File: config.mk
export PLATFORM = ihp-sg13g2
export DESIGN_NAME = seq_gen
export DESIGN_NICKNAME = d
export VERILOG_FILES = /design/src/rtl/seq_gen.sv
export SDC_FILE = /design/constraint.sdc
export NUM_CORES = 1
export LEC_CHECK = 0
export BUFFER_PORTS_ARGS = -buffer_cell sg13g2_buf_2
export CORE_ASPECT_RATIO = 0.6
export CORE_UTILIZATION = 53
export DETAILED_ROUTE_END_ITERATION = 7
export PLACE_DENSITY = 0.82
export SYNTH_ARGS = -nofsm -noshare
export SYNTH_HDL_FRONTEND = slang
export SYNTH_SLANG_ARGS = --single-unit
File: constraint.sdc
create_clock -name clk -period 2.5 [get_ports clk]
set_clock_uncertainty 0.2 [all_clocks]
set_input_delay 0.375 -clock clk [delete_from_list [all_inputs] [get_ports clk]]
set_output_delay 0.375 -clock clk [all_outputs]
set_load 0.005 [all_outputs]
File: src/rtl/seq_gen.sv
// rtl/seq_gen.sv - serial pattern generator, MSB-first, with optional back-to-back looping
module seq_gen #(
  parameter int WIDTH = 32,
  parameter int LEN_W = 6
) (
  input  logic             clk,
  input  logic             rst,
  input  logic             start,
  input  logic [WIDTH-1:0] pattern,
  input  logic [LEN_W-1:0] len,
  input  logic             loop,
  input  logic             stop,
  output logic             dout,
  output logic             dout_valid,
  output logic             busy,
  output logic             done
);

  typedef enum logic {IDLE, SHIFT} state_t;

  localparam logic [LEN_W-1:0] WIDTH_L = LEN_W'(WIDTH);

  state_t             state_q, state_d;
  logic [WIDTH-1:0]   sr_q, sr_d;
  logic [WIDTH-1:0]   pat_q, pat_d;
  logic [LEN_W-1:0]   len_q, len_d;
  logic [LEN_W-1:0]   cnt_q, cnt_d;
  logic               loop_q, loop_d;
  logic               stop_q, stop_d;
  logic               dout_d, valid_d, busy_d, done_d;
  logic [LEN_W-1:0]   len_eff;
  logic [WIDTH-1:0]   aligned;

  // Oversized lengths clamp to the register width; pattern is left-aligned so the MSB shifts out first.
  assign len_eff = (len > WIDTH_L) ? WIDTH_L : len;
  assign aligned = pattern << (WIDTH_L - len_eff);

  always_comb begin
    state_d = state_q;
    sr_d    = sr_q;
    pat_d   = pat_q;
    len_d   = len_q;
    cnt_d   = cnt_q;
    loop_d  = loop_q;
    stop_d  = stop_q;
    dout_d  = 1'b0;
    valid_d = 1'b0;
    busy_d  = 1'b0;
    done_d  = 1'b0;
    case (state_q)
      IDLE: begin
        if (start && (len_eff != '0)) begin
          state_d = SHIFT;
          sr_d    = aligned;
          pat_d   = aligned;
          len_d   = len_eff;
          cnt_d   = len_eff;
          loop_d  = loop;
          stop_d  = 1'b0;
          busy_d  = 1'b1;
        end
      end
      SHIFT: begin
        dout_d  = sr_q[WIDTH-1];
        valid_d = 1'b1;
        busy_d  = 1'b1;
        sr_d    = sr_q << 1;
        cnt_d   = cnt_q - LEN_W'(1);
        stop_d  = stop_q | stop;
        if (cnt_q == LEN_W'(1)) begin
          done_d = 1'b1;
          // A stop seen on the last bit edge still ends the loop after this frame.
          if (loop_q && !(stop_q || stop)) begin
            sr_d  = pat_q;
            cnt_d = len_q;
          end else begin
            state_d = IDLE;
          end
        end
      end
      default: state_d = IDLE;
    endcase
  end

  always_ff @(posedge clk or posedge rst) begin
    if (rst) begin
      state_q    <= IDLE;
      sr_q       <= '0;
      pat_q      <= '0;
      len_q      <= '0;
      cnt_q      <= '0;
      loop_q     <= 1'b0;
      stop_q     <= 1'b0;
      dout       <= 1'b0;
      dout_valid <= 1'b0;
      busy       <= 1'b0;
      done       <= 1'b0;
    end else begin
      state_q    <= state_d;
      sr_q       <= sr_d;
      pat_q      <= pat_d;
      len_q      <= len_d;
      cnt_q      <= cnt_d;
      loop_q     <= loop_d;
      stop_q     <= stop_d;
      dout       <= dout_d;
      dout_valid <= valid_d;
      busy       <= busy_d;
      done       <= done_d;
    end
  end

endmodule

==> results of run 1 <==
==> report_power, final <==
group	total (mW)	switching [mW]	internal, mW
clock	1.42	0.445	0.973
sequential	2.70	0.189	2.51
combinational	1.11	0.644	0.465
total	5.23	1.28	3.95
==> cells in the final DEF (no fill, tap or decap), drive strengths merged, types with 9 or more instances in the layout <==
master,Yosys,layout
nand3,22,22
o21ai,89,89
nor3,11,11
or2,11,11
nor2,52,52
nor2b,10,10
buf,62,162
dfrbpq,83,83
nand2,85,85
nand2b,29,29
a21o,13,13
and2,9,9
a221oi,16,16
and4,12,12
inv,40,53
a22oi,68,68
mux2,53,53
a21oi,37,37
==> worst max path at each step <==
| stage | from | to |
|---|---|---|
| floorplan | rst | busy |
| global placement | len[1] | sr_q[30] |
| detailed placement | len[2] | sr_q[13] |
| CTS | len[2] | sr_q[13] |
| global route | len[1] | sr_q[10] |
| finish | len[2] | sr_q[10] |
==> cell type report <==
| cell class | instances | area, µm² | share of cell area (%) |
|---|---|---|---|
| clock buffers | 17 | 749 | 6.22 |
| clock inverters | 13 | 70.8 | 0.587 |
| inverters | 40 | 218 | 1.81 |
| multi-input cells | 550 | 5780 | 48.0 |
| flip-flops and latches | 83 | 4070 | 33.7 |
| repair buffers | 145 | 1170 | 9.69 |
==> per-layer routing <==
metal,share of wire [%],routed length (µm)
Metal2,43,11400
Metal5,2.7,729
Metal4,4.5,1180
Metal3,50,13300
==> registers in the layout, indices dropped and copies added (netlist names) <==
name,cells
busy,1
sr_q,32
dout_valid,1
len_q,6
dout,1
cnt_q,6
done,1
loop_q,1
stop_q,1
state_q,1
pat_q,32
==> kinds of logic after synthesis <==
group | after synthesis
AND/OR/NAND/NOR | 267
AO/OA/AOI/OAI | 223
buffers and inverters | 102
flip-flops | 83
multiplexers | 56
XOR/XNOR | 4
==> stage by stage <==
step	cell area, µm²	std cells	util [%]	hold WS [ps]
after floorplan	10800	735	-	-8.93
after global placement	11200	818	57.6	72.6
after detailed placement	11200	818	57.6	77.3
after CTS	12100	848	61.8	57.0
after global routing	12100	848	61.8	46.8
final	12100	848	61.8	72.3
==> out/qor.yml, run 1 <==
detailed_routing:
  finalWirelength_um: 26600
  firstDrtPassIters: 5
  wl_per_cell_um: 31.3
  drc: 0
  viasPerCell: 7.19
  drtIter0Drc: 471
  ant_nets: 0
  vias: 6096
sta:
  min_period_ps: 2010
  drv_fanout: 1
  tightest_slew_ps: 465
  setup-violations-final: 0
  rsz0062_at_grt: "no"
  fmax_mhz: 499
  hold_viol: 0
  finalSetupTns_ps: 0
  slew_violations: 0
  fin_ws_ps: 495
  slew_headroom_pct: 81.4
  post-route-period-util_pct: 80.2
floorplan:
  row_count: 28
  dieWidth_um: 220
  io_pins: 47
  start_util_pct: 55.6
  fp.dieH_um: 146
  dieArea_um2: 32000
  nWellTaps: 0
  coreArea_um2: 19500
min_path:
  min_to: "loop_q"
  worstHoldPathType: "input port to register"
  hold_start: "loop"
  holdPathStages: 2
global_routing:
  grt_pass1_wl_um: 41500
  grt_pass1_vias: 6219
  grt.busiest_layer: "Metal2"
  metal2_usage_pct: 23.0
  antenna_found_initial: 0
  grt.overflow.total: 0
  grtUsageTotal_pct: 11.1
  grt_max_degree: 17
  metal3_usage_pct: 20.4
  grt_util_metal4_pct: 0.289
setup_path:
  critPathSlowestCell: "a21oi_1"
  path_depth: 10
  path_delay_family: "buffers and inverters"
  crit_buf_inv: 4
  reg2reg_depth: 7
  crit_chain: "buf_2 > buf_1 > nor3_2 > nand2_2 > or3_1 > a21oi_1 > buf_2 > buf_1 > a22oi_1 > o21ai_1"
  r2r-end: "sr_q[1]"
  r2r_slack_ps: 770
  crit_path_end_kind: "register"
  cp_max_fo: 8
  arrival_ps: 1960
  cp_data_required_time_ps: 2460
  rr_startpoint: "cnt_q[0]"
  criticalPathCategory: "input port to register"
  cp-start-kind: "input port"
  slowest_delay_ps: 230
synthesis:
  synth_xor_area_share_pct: 0.535
  yosysTopAreaCell: "dfrbpq_1"
  synth-simple-area-share_pct: 21.7
  netlist_area_um2: 10800
  synth_cell_types: 37
  synth_top_area_share_pct: 37.5
  synth_comb_area_leader: "simple AND/OR/NAND/NOR gates"
  synth_warnings: 1
  synth_cells: 735
  syn-num-nets: 778
  synth_ff_type: "dfrbpq_1"
  synth_commonest_cells: "89 x o21ai_1, 83 x dfrbpq_1, 83 x nand2_1, 68 x a22oi_1, 53 x mux2_1"
  synth_compound_area_share_pct: 21.1
  ys_top_cells_by_area: "dfrbpq_1 37%, mux2_1 8.9%, o21ai_1 7.4%"
  muxShareOfSynthArea_pct: 9.92
  syn_avg_cell_area_um2: 14.8
  ys_seq_elements: 83
  ys_seq_area_share_pct: 37.5
  synth_most_common_cell: "o21ai_1"
run:
  maxCapViolCount: 0
power_and_ir_drop:
  power.leakage_nw: 540
  vdd_drop_max_v: 0.0121
  finalPower_mw: 5.23
  cellPowerDensity_nw_per_um2: 434
final_layout:
  drive_above_1_share_pct: 9.79
  fin_nets: 880
  antennaDiodeCount: 0
  fillers: 1007
  areaGrowthSynthToFinish_pct: 11.1
cts:
  root_buffer: "buf_8"
  cts_buffers: 17
  cts.sinks: 83
  tritoncts: "built"
  ctsHoldBuffers: 0
  clk_pin_slew_ps: 30
  cts.repair.resized: 0
  cts_setup_buffers: 0
  clk-insertion-delay-late_ps: 300
  htree_num_levels: 4
  clockBufferDepth: 2
placement:
  dpl.hpwl_um: 21400
  post-place-ws_ps: 261
  gp_congestion: 0.626
  portBuffers: 46
run_status:
  failed_checks: "max-fanout violations"
  outcome: "finished with violations"
No activity file was read; power rests on OpenSTA's default activity.
==> run 2, diff against run 1 <==
- clock period: 2.5 -> 2.1 ns (I/O delays scaled with it)
==> out/qor.yml, run 2 (synthesis results as in run 1) <==
run_status:
  outcome: "finished with violations"  # unchanged
  failed_checks: "max-fanout violations"  # unchanged
detailed_routing:
  drtIter0Drc: 669  # was 471
  drc: 0  # unchanged
  firstDrtPassIters: 5  # unchanged
  viasPerCell: 7.22  # was 7.19
  ant_nets: 0  # unchanged
  wl_per_cell_um: 31.5  # was 31.3 µm
  vias: 6313  # was 6,096
  finalWirelength_um: 27500  # was 26,600 µm
setup_path:
  path_delay_family: "compound AO/OA/AOI/OAI gates"  # was buffers and inverters
  criticalPathCategory: "input port to register"  # unchanged
  cp_data_required_time_ps: 2060  # was 2460 ps
  critPathSlowestCell: "nor2_1"  # was a21oi_1
  arrival_ps: 1910  # was 1960 ps
  rr_startpoint: "cnt_q[0]"  # unchanged
  crit_path_end_kind: "register"  # unchanged
  r2r_slack_ps: 330  # was 770 ps
  r2r-end: "sr_q[9]"  # was sr_q[1]
  cp_max_fo: 8  # unchanged
  cp-start-kind: "input port"  # unchanged
  reg2reg_depth: 7  # unchanged
  crit_buf_inv: 4  # unchanged
  crit_chain: "buf_2 > buf_2 > buf_1 > inv_1 > nor2_1 > a22oi_1 > a22oi_1 > nor2_1 > a221oi_1 > o21ai_1"  # was buf_2 > buf_1 > nor3_2 > nand2_2 > or3_1 > a21oi_1 > buf_2 > buf_1 > a22oi_1 > o21ai_1
  slowest_delay_ps: 280  # was 230 ps
  critPathLaunch: "len[1]"  # was len[2]
power_and_ir_drop:
  clkPwrFrac_pct: 26.8  # was 27.1%
  switching_share_pct: 24.7  # was 24.4%
  p_int_mw: 4.74  # was 3.95 mW
  p_switching_mw: 1.56  # was 1.28 mW
  power_frac_seq_pct: 51.1  # was 51.7%
  vdd_drop_max_v: 0.0101  # was 0.0121 V
  cellPowerDensity_nw_per_um2: 510  # was 434 nW/µm²
  power.leakage_nw: 525  # was 540 nW
  combinationalPowerShare_pct: 22.1  # was 21.2%
  finalPower_mw: 6.30  # was 5.23 mW
global_routing:
  grtUsageTotal_pct: 11.4  # was 11.1%
  grt_max_degree: 17  # unchanged
  grt_pass1_vias: 6439  # was 6,219
  antenna_found_initial: 0  # unchanged
  grt_pass1_wl_um: 42800  # was 41,500 µm
  grt.overflow.total: 0  # unchanged
sta:
  post-route-period-util_pct: 92.7
  rsz0062_at_grt: "no"  # unchanged
  slew_headroom_pct: 84.0  # was 81.4%
  slew_violations: 0  # unchanged
  fmax_mhz: 514
  drv_fanout: 1  # unchanged
  hold_viol: 0  # unchanged
  setup-violations-final: 0  # unchanged
  finalSetupTns_ps: 0  # unchanged
  min_period_ps: 1950
  tightest_slew_ps: 402  # was 465 ps
cts:
  htree_num_levels: 4  # unchanged
  cts.repair.resized: 0  # unchanged
  cts.sinks: 83  # unchanged
  cts_buffers: 17  # unchanged
  tritoncts: "built"  # unchanged
  clockBufferDepth: 2  # unchanged
  clk-insertion-delay-late_ps: 300  # about the same
  root_buffer: "buf_8"  # unchanged
  ctsHoldBuffers: 0  # unchanged
  cts_setup_buffers: 0  # unchanged
  clk_pin_slew_ps: 30  # about the same
final_layout:
  mostFrequentLayoutCell: "buf_1"
  fin_cells: 874  # was 848
  mostFrequentLayoutCells: "102 x buf_1, 89 x o21ai_1, 83 x nand2_1, 83 x dfrbpq_1, 68 x a22oi_1"  # was 89 x o21ai_1, 89 x buf_1, 83 x nand2_1, 83 x dfrbpq_1, 68 x a22oi_1
  areaGrowthSynthToFinish_pct: 13.8  # was 11.1%
  antennaDiodeCount: 0  # unchanged
  drive_above_1_share_pct: 11.1  # was 9.79%
  top_regs: "pat_q (32), sr_q (32)"  # unchanged
  post-route-cell-area_um2: 12300  # was 12,100 µm²
  fin_nets: 906  # was 880
floorplan:
  dieWidth_um: 220  # unchanged
  nWellTaps: 0  # unchanged
  start_util_pct: 55.6  # unchanged
  coreArea_um2: 19500  # unchanged
  fp.dieH_um: 146  # unchanged
  dieArea_um2: 32000  # unchanged
  row_count: 28  # unchanged
  io_pins: 47  # unchanged
placement:
  portBuffers: 46  # unchanged
  dpl.hpwl_um: 22400  # was 21,400 µm
  dp.cells: 844  # was 818
  placed_cell_area_um2: 11500  # was 11,200 µm²
  gp_congestion: 0.573  # was 0.626
min_path:
  hold_start: "loop"  # unchanged
  holdPathStages: 2  # unchanged
  worstHoldPathType: "input port to register"  # unchanged
  min_to: "loop_q"  # unchanged
run:
  maxCapViolCount: 0  # unchanged
-- run 2: cell count changes in the layout (fill, tap and decap cells not counted) --
cell / delta
buf_8: +4
buf_2: +5
inv_2: +1
inv_1: -1
buf_1: +13
buf_4: +4
-- run 2: per-layer routing --
metal	GRT usage [%]	routed length, µm
Metal5	0.699	649
Metal4	0.646	1790
Metal3	20.1	13200
Metal2	24.6	11900
-- run 2: final cells by class --
type                    instances  area, µm²
clock buffers                  17        749
clock inverters                13       70.8
fillers                      1004       7160
inverters                      40        220
multi-input cells             550       5780
flip-flops and latches         83       4070
repair buffers                171       1460
-- run 2: power groups by stage --
stage	combinational, mW	clock [mW]	sequential (mW)
2_1_floorplan	0.992	0	3.14
6_report	1.39	1.69	3.22
3_3_place_gp	1.26	0	3.21
3_5_place_dp	1.33	0	3.23
5_1_grt	1.51	1.77	3.27
4_1_cts	1.36	1.70	3.22
-- run 2: how the worst max path moves through the flow --
stage                     end  slack [ps]  cells after the start
floorplan           pat_q[23]         430                      9
finish              pat_q[23]         150                     10
global route         sr_q[22]         110                     11
global placement     sr_q[31]          30                     10
detailed placement   sr_q[23]         -60                     10
CTS                 pat_q[23]         260                     10
-- run 2: through the flow --
| stage | hold WS (ps) | util [%] | setup WS [ps] |
|---|---|---|---|
| final | 23.0 | 63.3 | 154 |
| after global routing | 23.9 | 63.3 | 110 |
| after CTS | 2.01 | 63.3 | 256 |
| after detailed placement | 77.2 | 59.1 | -64.1 |
| after global placement | 71.2 | 59.1 | 28.9 |
| after floorplan | -8.93 | - | 432 |
-- run 2: worst register-to-register path, stage delays in order, from the launching register on --
cell and delay, ps:
dfrbpq_1 240, nand2b_1 80, nor4_1 180, and2_1 280
buf_1 270, mux2_1 220, a22oi_1 110, o21ai_1 80
==> run 3, diff against run 2 <==
- CELL_PAD_IN_SITES_DETAIL_PLACEMENT: not set -> 1
- CELL_PAD_IN_SITES_GLOBAL_PLACEMENT: not set -> 1
- CORE_UTILIZATION: 53 -> 49
- PLACE_DENSITY: 0.82 -> 0.92
==> out/qor.yml, run 3 (synthesis results as in run 1) <==
final_layout:
  top_regs: "pat_q (32), sr_q (32)"  # unchanged
  fin_nets: 904  # was 906
  antennaDiodeCount: 0  # unchanged
  areaGrowthSynthToFinish_pct: 14.3  # was 13.8%
  mostFrequentLayoutCells: "95 x buf_1, 89 x o21ai_1, 83 x nand2_1, 83 x dfrbpq_1, 68 x a22oi_1"  # was 102 x buf_1, 89 x o21ai_1, 83 x nand2_1, 83 x dfrbpq_1, 68 x a22oi_1
  mostFrequentLayoutCell: "buf_1"  # unchanged
  drive_above_1_share_pct: 11.6  # was 11.1%
power_and_ir_drop:
  cellPowerDensity_nw_per_um2: 514  # was 510 nW/µm²
  vdd_drop_max_v: 0.0195  # was 0.0101 V
  power.leakage_nw: 561  # was 525 nW
cts:
  htree_num_levels: 4  # unchanged
  clk_pin_slew_ps: 30  # about the same
  clockBufferDepth: 2  # unchanged
  ctsHoldBuffers: 1  # was 0
  clk-insertion-delay-late_ps: 300  # about the same
  cts.repair.resized: 0  # unchanged
  cts_buffers: 17  # unchanged
  root_buffer: "buf_8"  # unchanged
  cts.sinks: 83  # unchanged
  cts_setup_buffers: 0  # unchanged
  tritoncts: "built"  # unchanged
detailed_routing:
  finalWirelength_um: 31100  # was 27,500 µm
  drc: 0  # unchanged
  wl_per_cell_um: 35.7  # was 31.5 µm
  drtIter0Drc: 566  # was 669
  firstDrtPassIters: 5  # unchanged
  wl_metal3_um: 14700  # was 13,200 µm
  wl_metal4_um: 1450  # was 1790 µm
  vias: 6283  # was 6,313
  ant_nets: 0  # unchanged
  viasPerCell: 7.21  # was 7.22
  drt-metal2-wl_um: 15000  # was 11,900 µm
run_status:
  failed_checks: "max-fanout violations"  # unchanged
  outcome: "finished with violations"  # unchanged
sta:
  fmax_mhz: 512  # was 514 MHz
  setup-violations-final: 0  # unchanged
  hold_viol: 0  # unchanged
  fin_ws_ps: 145  # was 154 ps
  slew_headroom_pct: 85.4  # was 84.0%
  min_period_ps: 1950  # about the same
  post-route-period-util_pct: 93.1  # was 92.7%
  rsz0062_at_grt: "no"  # unchanged
  drv_fanout: 1  # unchanged
  tightest_slew_ps: 366  # was 402 ps
  whs_ps: 35.5  # was 23.0 ps
  slew_violations: 0  # unchanged
setup_path:
  crit_path_end_kind: "register"  # unchanged
  arrival_ps: 1920  # was 1910 ps
  cp-start-kind: "input port"  # unchanged
  cp_data_required_time_ps: 2070  # was 2060 ps
  cp_max_fo: 8  # unchanged
  criticalPathCategory: "input port to register"  # unchanged
floorplan:
  fp.dieH_um: 150  # was 146 µm
  dieArea_um2: 34100  # was 32,000 µm²
  io_pins: 47  # unchanged
  dieWidth_um: 227  # was 220 µm
  row_count: 30  # was 28
  start_util_pct: 49.9  # was 55.6%
  coreArea_um2: 21700  # was 19,500 µm²
  nWellTaps: 0  # unchanged
global_routing:
  grt_pass1_vias: 6583  # was 6,439
  grt.busiest_layer: "Metal2"  # unchanged
  metal2_usage_pct: 29.8  # was 24.6%
  grt_util_metal4_pct: 0.614  # was 0.646%
  grt_max_degree: 17  # unchanged
  grtUsageTotal_pct: 12.5  # was 11.4%
  grt.overflow.total: 0  # unchanged
  grt_pass1_wl_um: 48400  # was 42,800 µm
  antenna_found_initial: 0  # unchanged
  metal3_usage_pct: 20.6  # was 20.1%
placement:
  post-place-ws_ps: -139  # was -64.1 ps
  dpl.hpwl_um: 24900  # was 22,400 µm
  gp_congestion: 0.581  # was 0.573
  portBuffers: 46  # unchanged
min_path:
  worstHoldPathType: "input port to register"  # unchanged
run:
  maxCapViolCount: 0  # unchanged
==> run 3: cell count changes in the layout (fill, tap and decap cells not counted) <==
cell,before,now
buf_1,102,95
buf_8,6,10
dlygate4sd3_1,0,1
buf_2,60,62
buf_4,4,2
==> run 3: power breakdown <==
part | internal, mW | switching (mW)
logic | 0.585 | 0.849
clock network | 1.16 | 0.550
registers | 2.99 | 0.239
total | 4.74 | 1.64
==> run 3: worst max-delay path: stages <==
cell,delay [ps]
buf_2,120
buf_8,110
buf_1,170
buf_1,160
buf_1,160
nand3b_1,100
a21o_1,120
nand3_1,90
a22oi_1,180
nand4_1,220
nand2b_1,100
nand2_1,70
==> run 3: area by class of cell <==
type | count | area (µm²)
Clock inverter | 13 | 70.8
Clock buffer | 17 | 749
Multi-Input combinational cell | 550 | 5780
Inverter | 40 | 220
Fill cell | 1533 | 9320
Sequential cell | 83 | 4070
Timing Repair Buffer | 169 | 1510
==> run 3: path summary, 6_finish.rpt <==
path                          start         end  slack, ps  cells past startpoint
max                          len[1]   pat_q[30]        150                     12
min                            stop      stop_q         40                      3
min reg2reg                 state_q  dout_valid         70                      0
max reg2reg                cnt_q[0]     sr_q[8]        330                      7
max in group asynchronous       rst   pat_q[24]       1090                      4
min in group asynchronous       rst    pat_q[9]         50                      2
==> run 3: stage by stage <==
step | cell area (µm²) | util, % | power (mW) | setup TNS, ps | std cells
2_1_floorplan | 10900 | - | 4.14 | 0 | 735
3_3_place_gp | 11600 | 53.2 | 4.47 | -95.3 | 841
3_5_place_dp | 11600 | 53.2 | 4.62 | -527 | 841
4_1_cts | 12400 | 57.1 | 6.37 | 0 | 872
5_1_grt | 12400 | 57.1 | 6.65 | 0 | 872
6_report | 12400 | 57.1 | 6.38 | 0 | 872
==> run 3: per-layer routing <==
metal	up-vias	part of all wire, %
Metal1	2948	-
Metal2	3063	48
Metal3	268	47
Metal4	4	4.6
Metal5	-	0.12
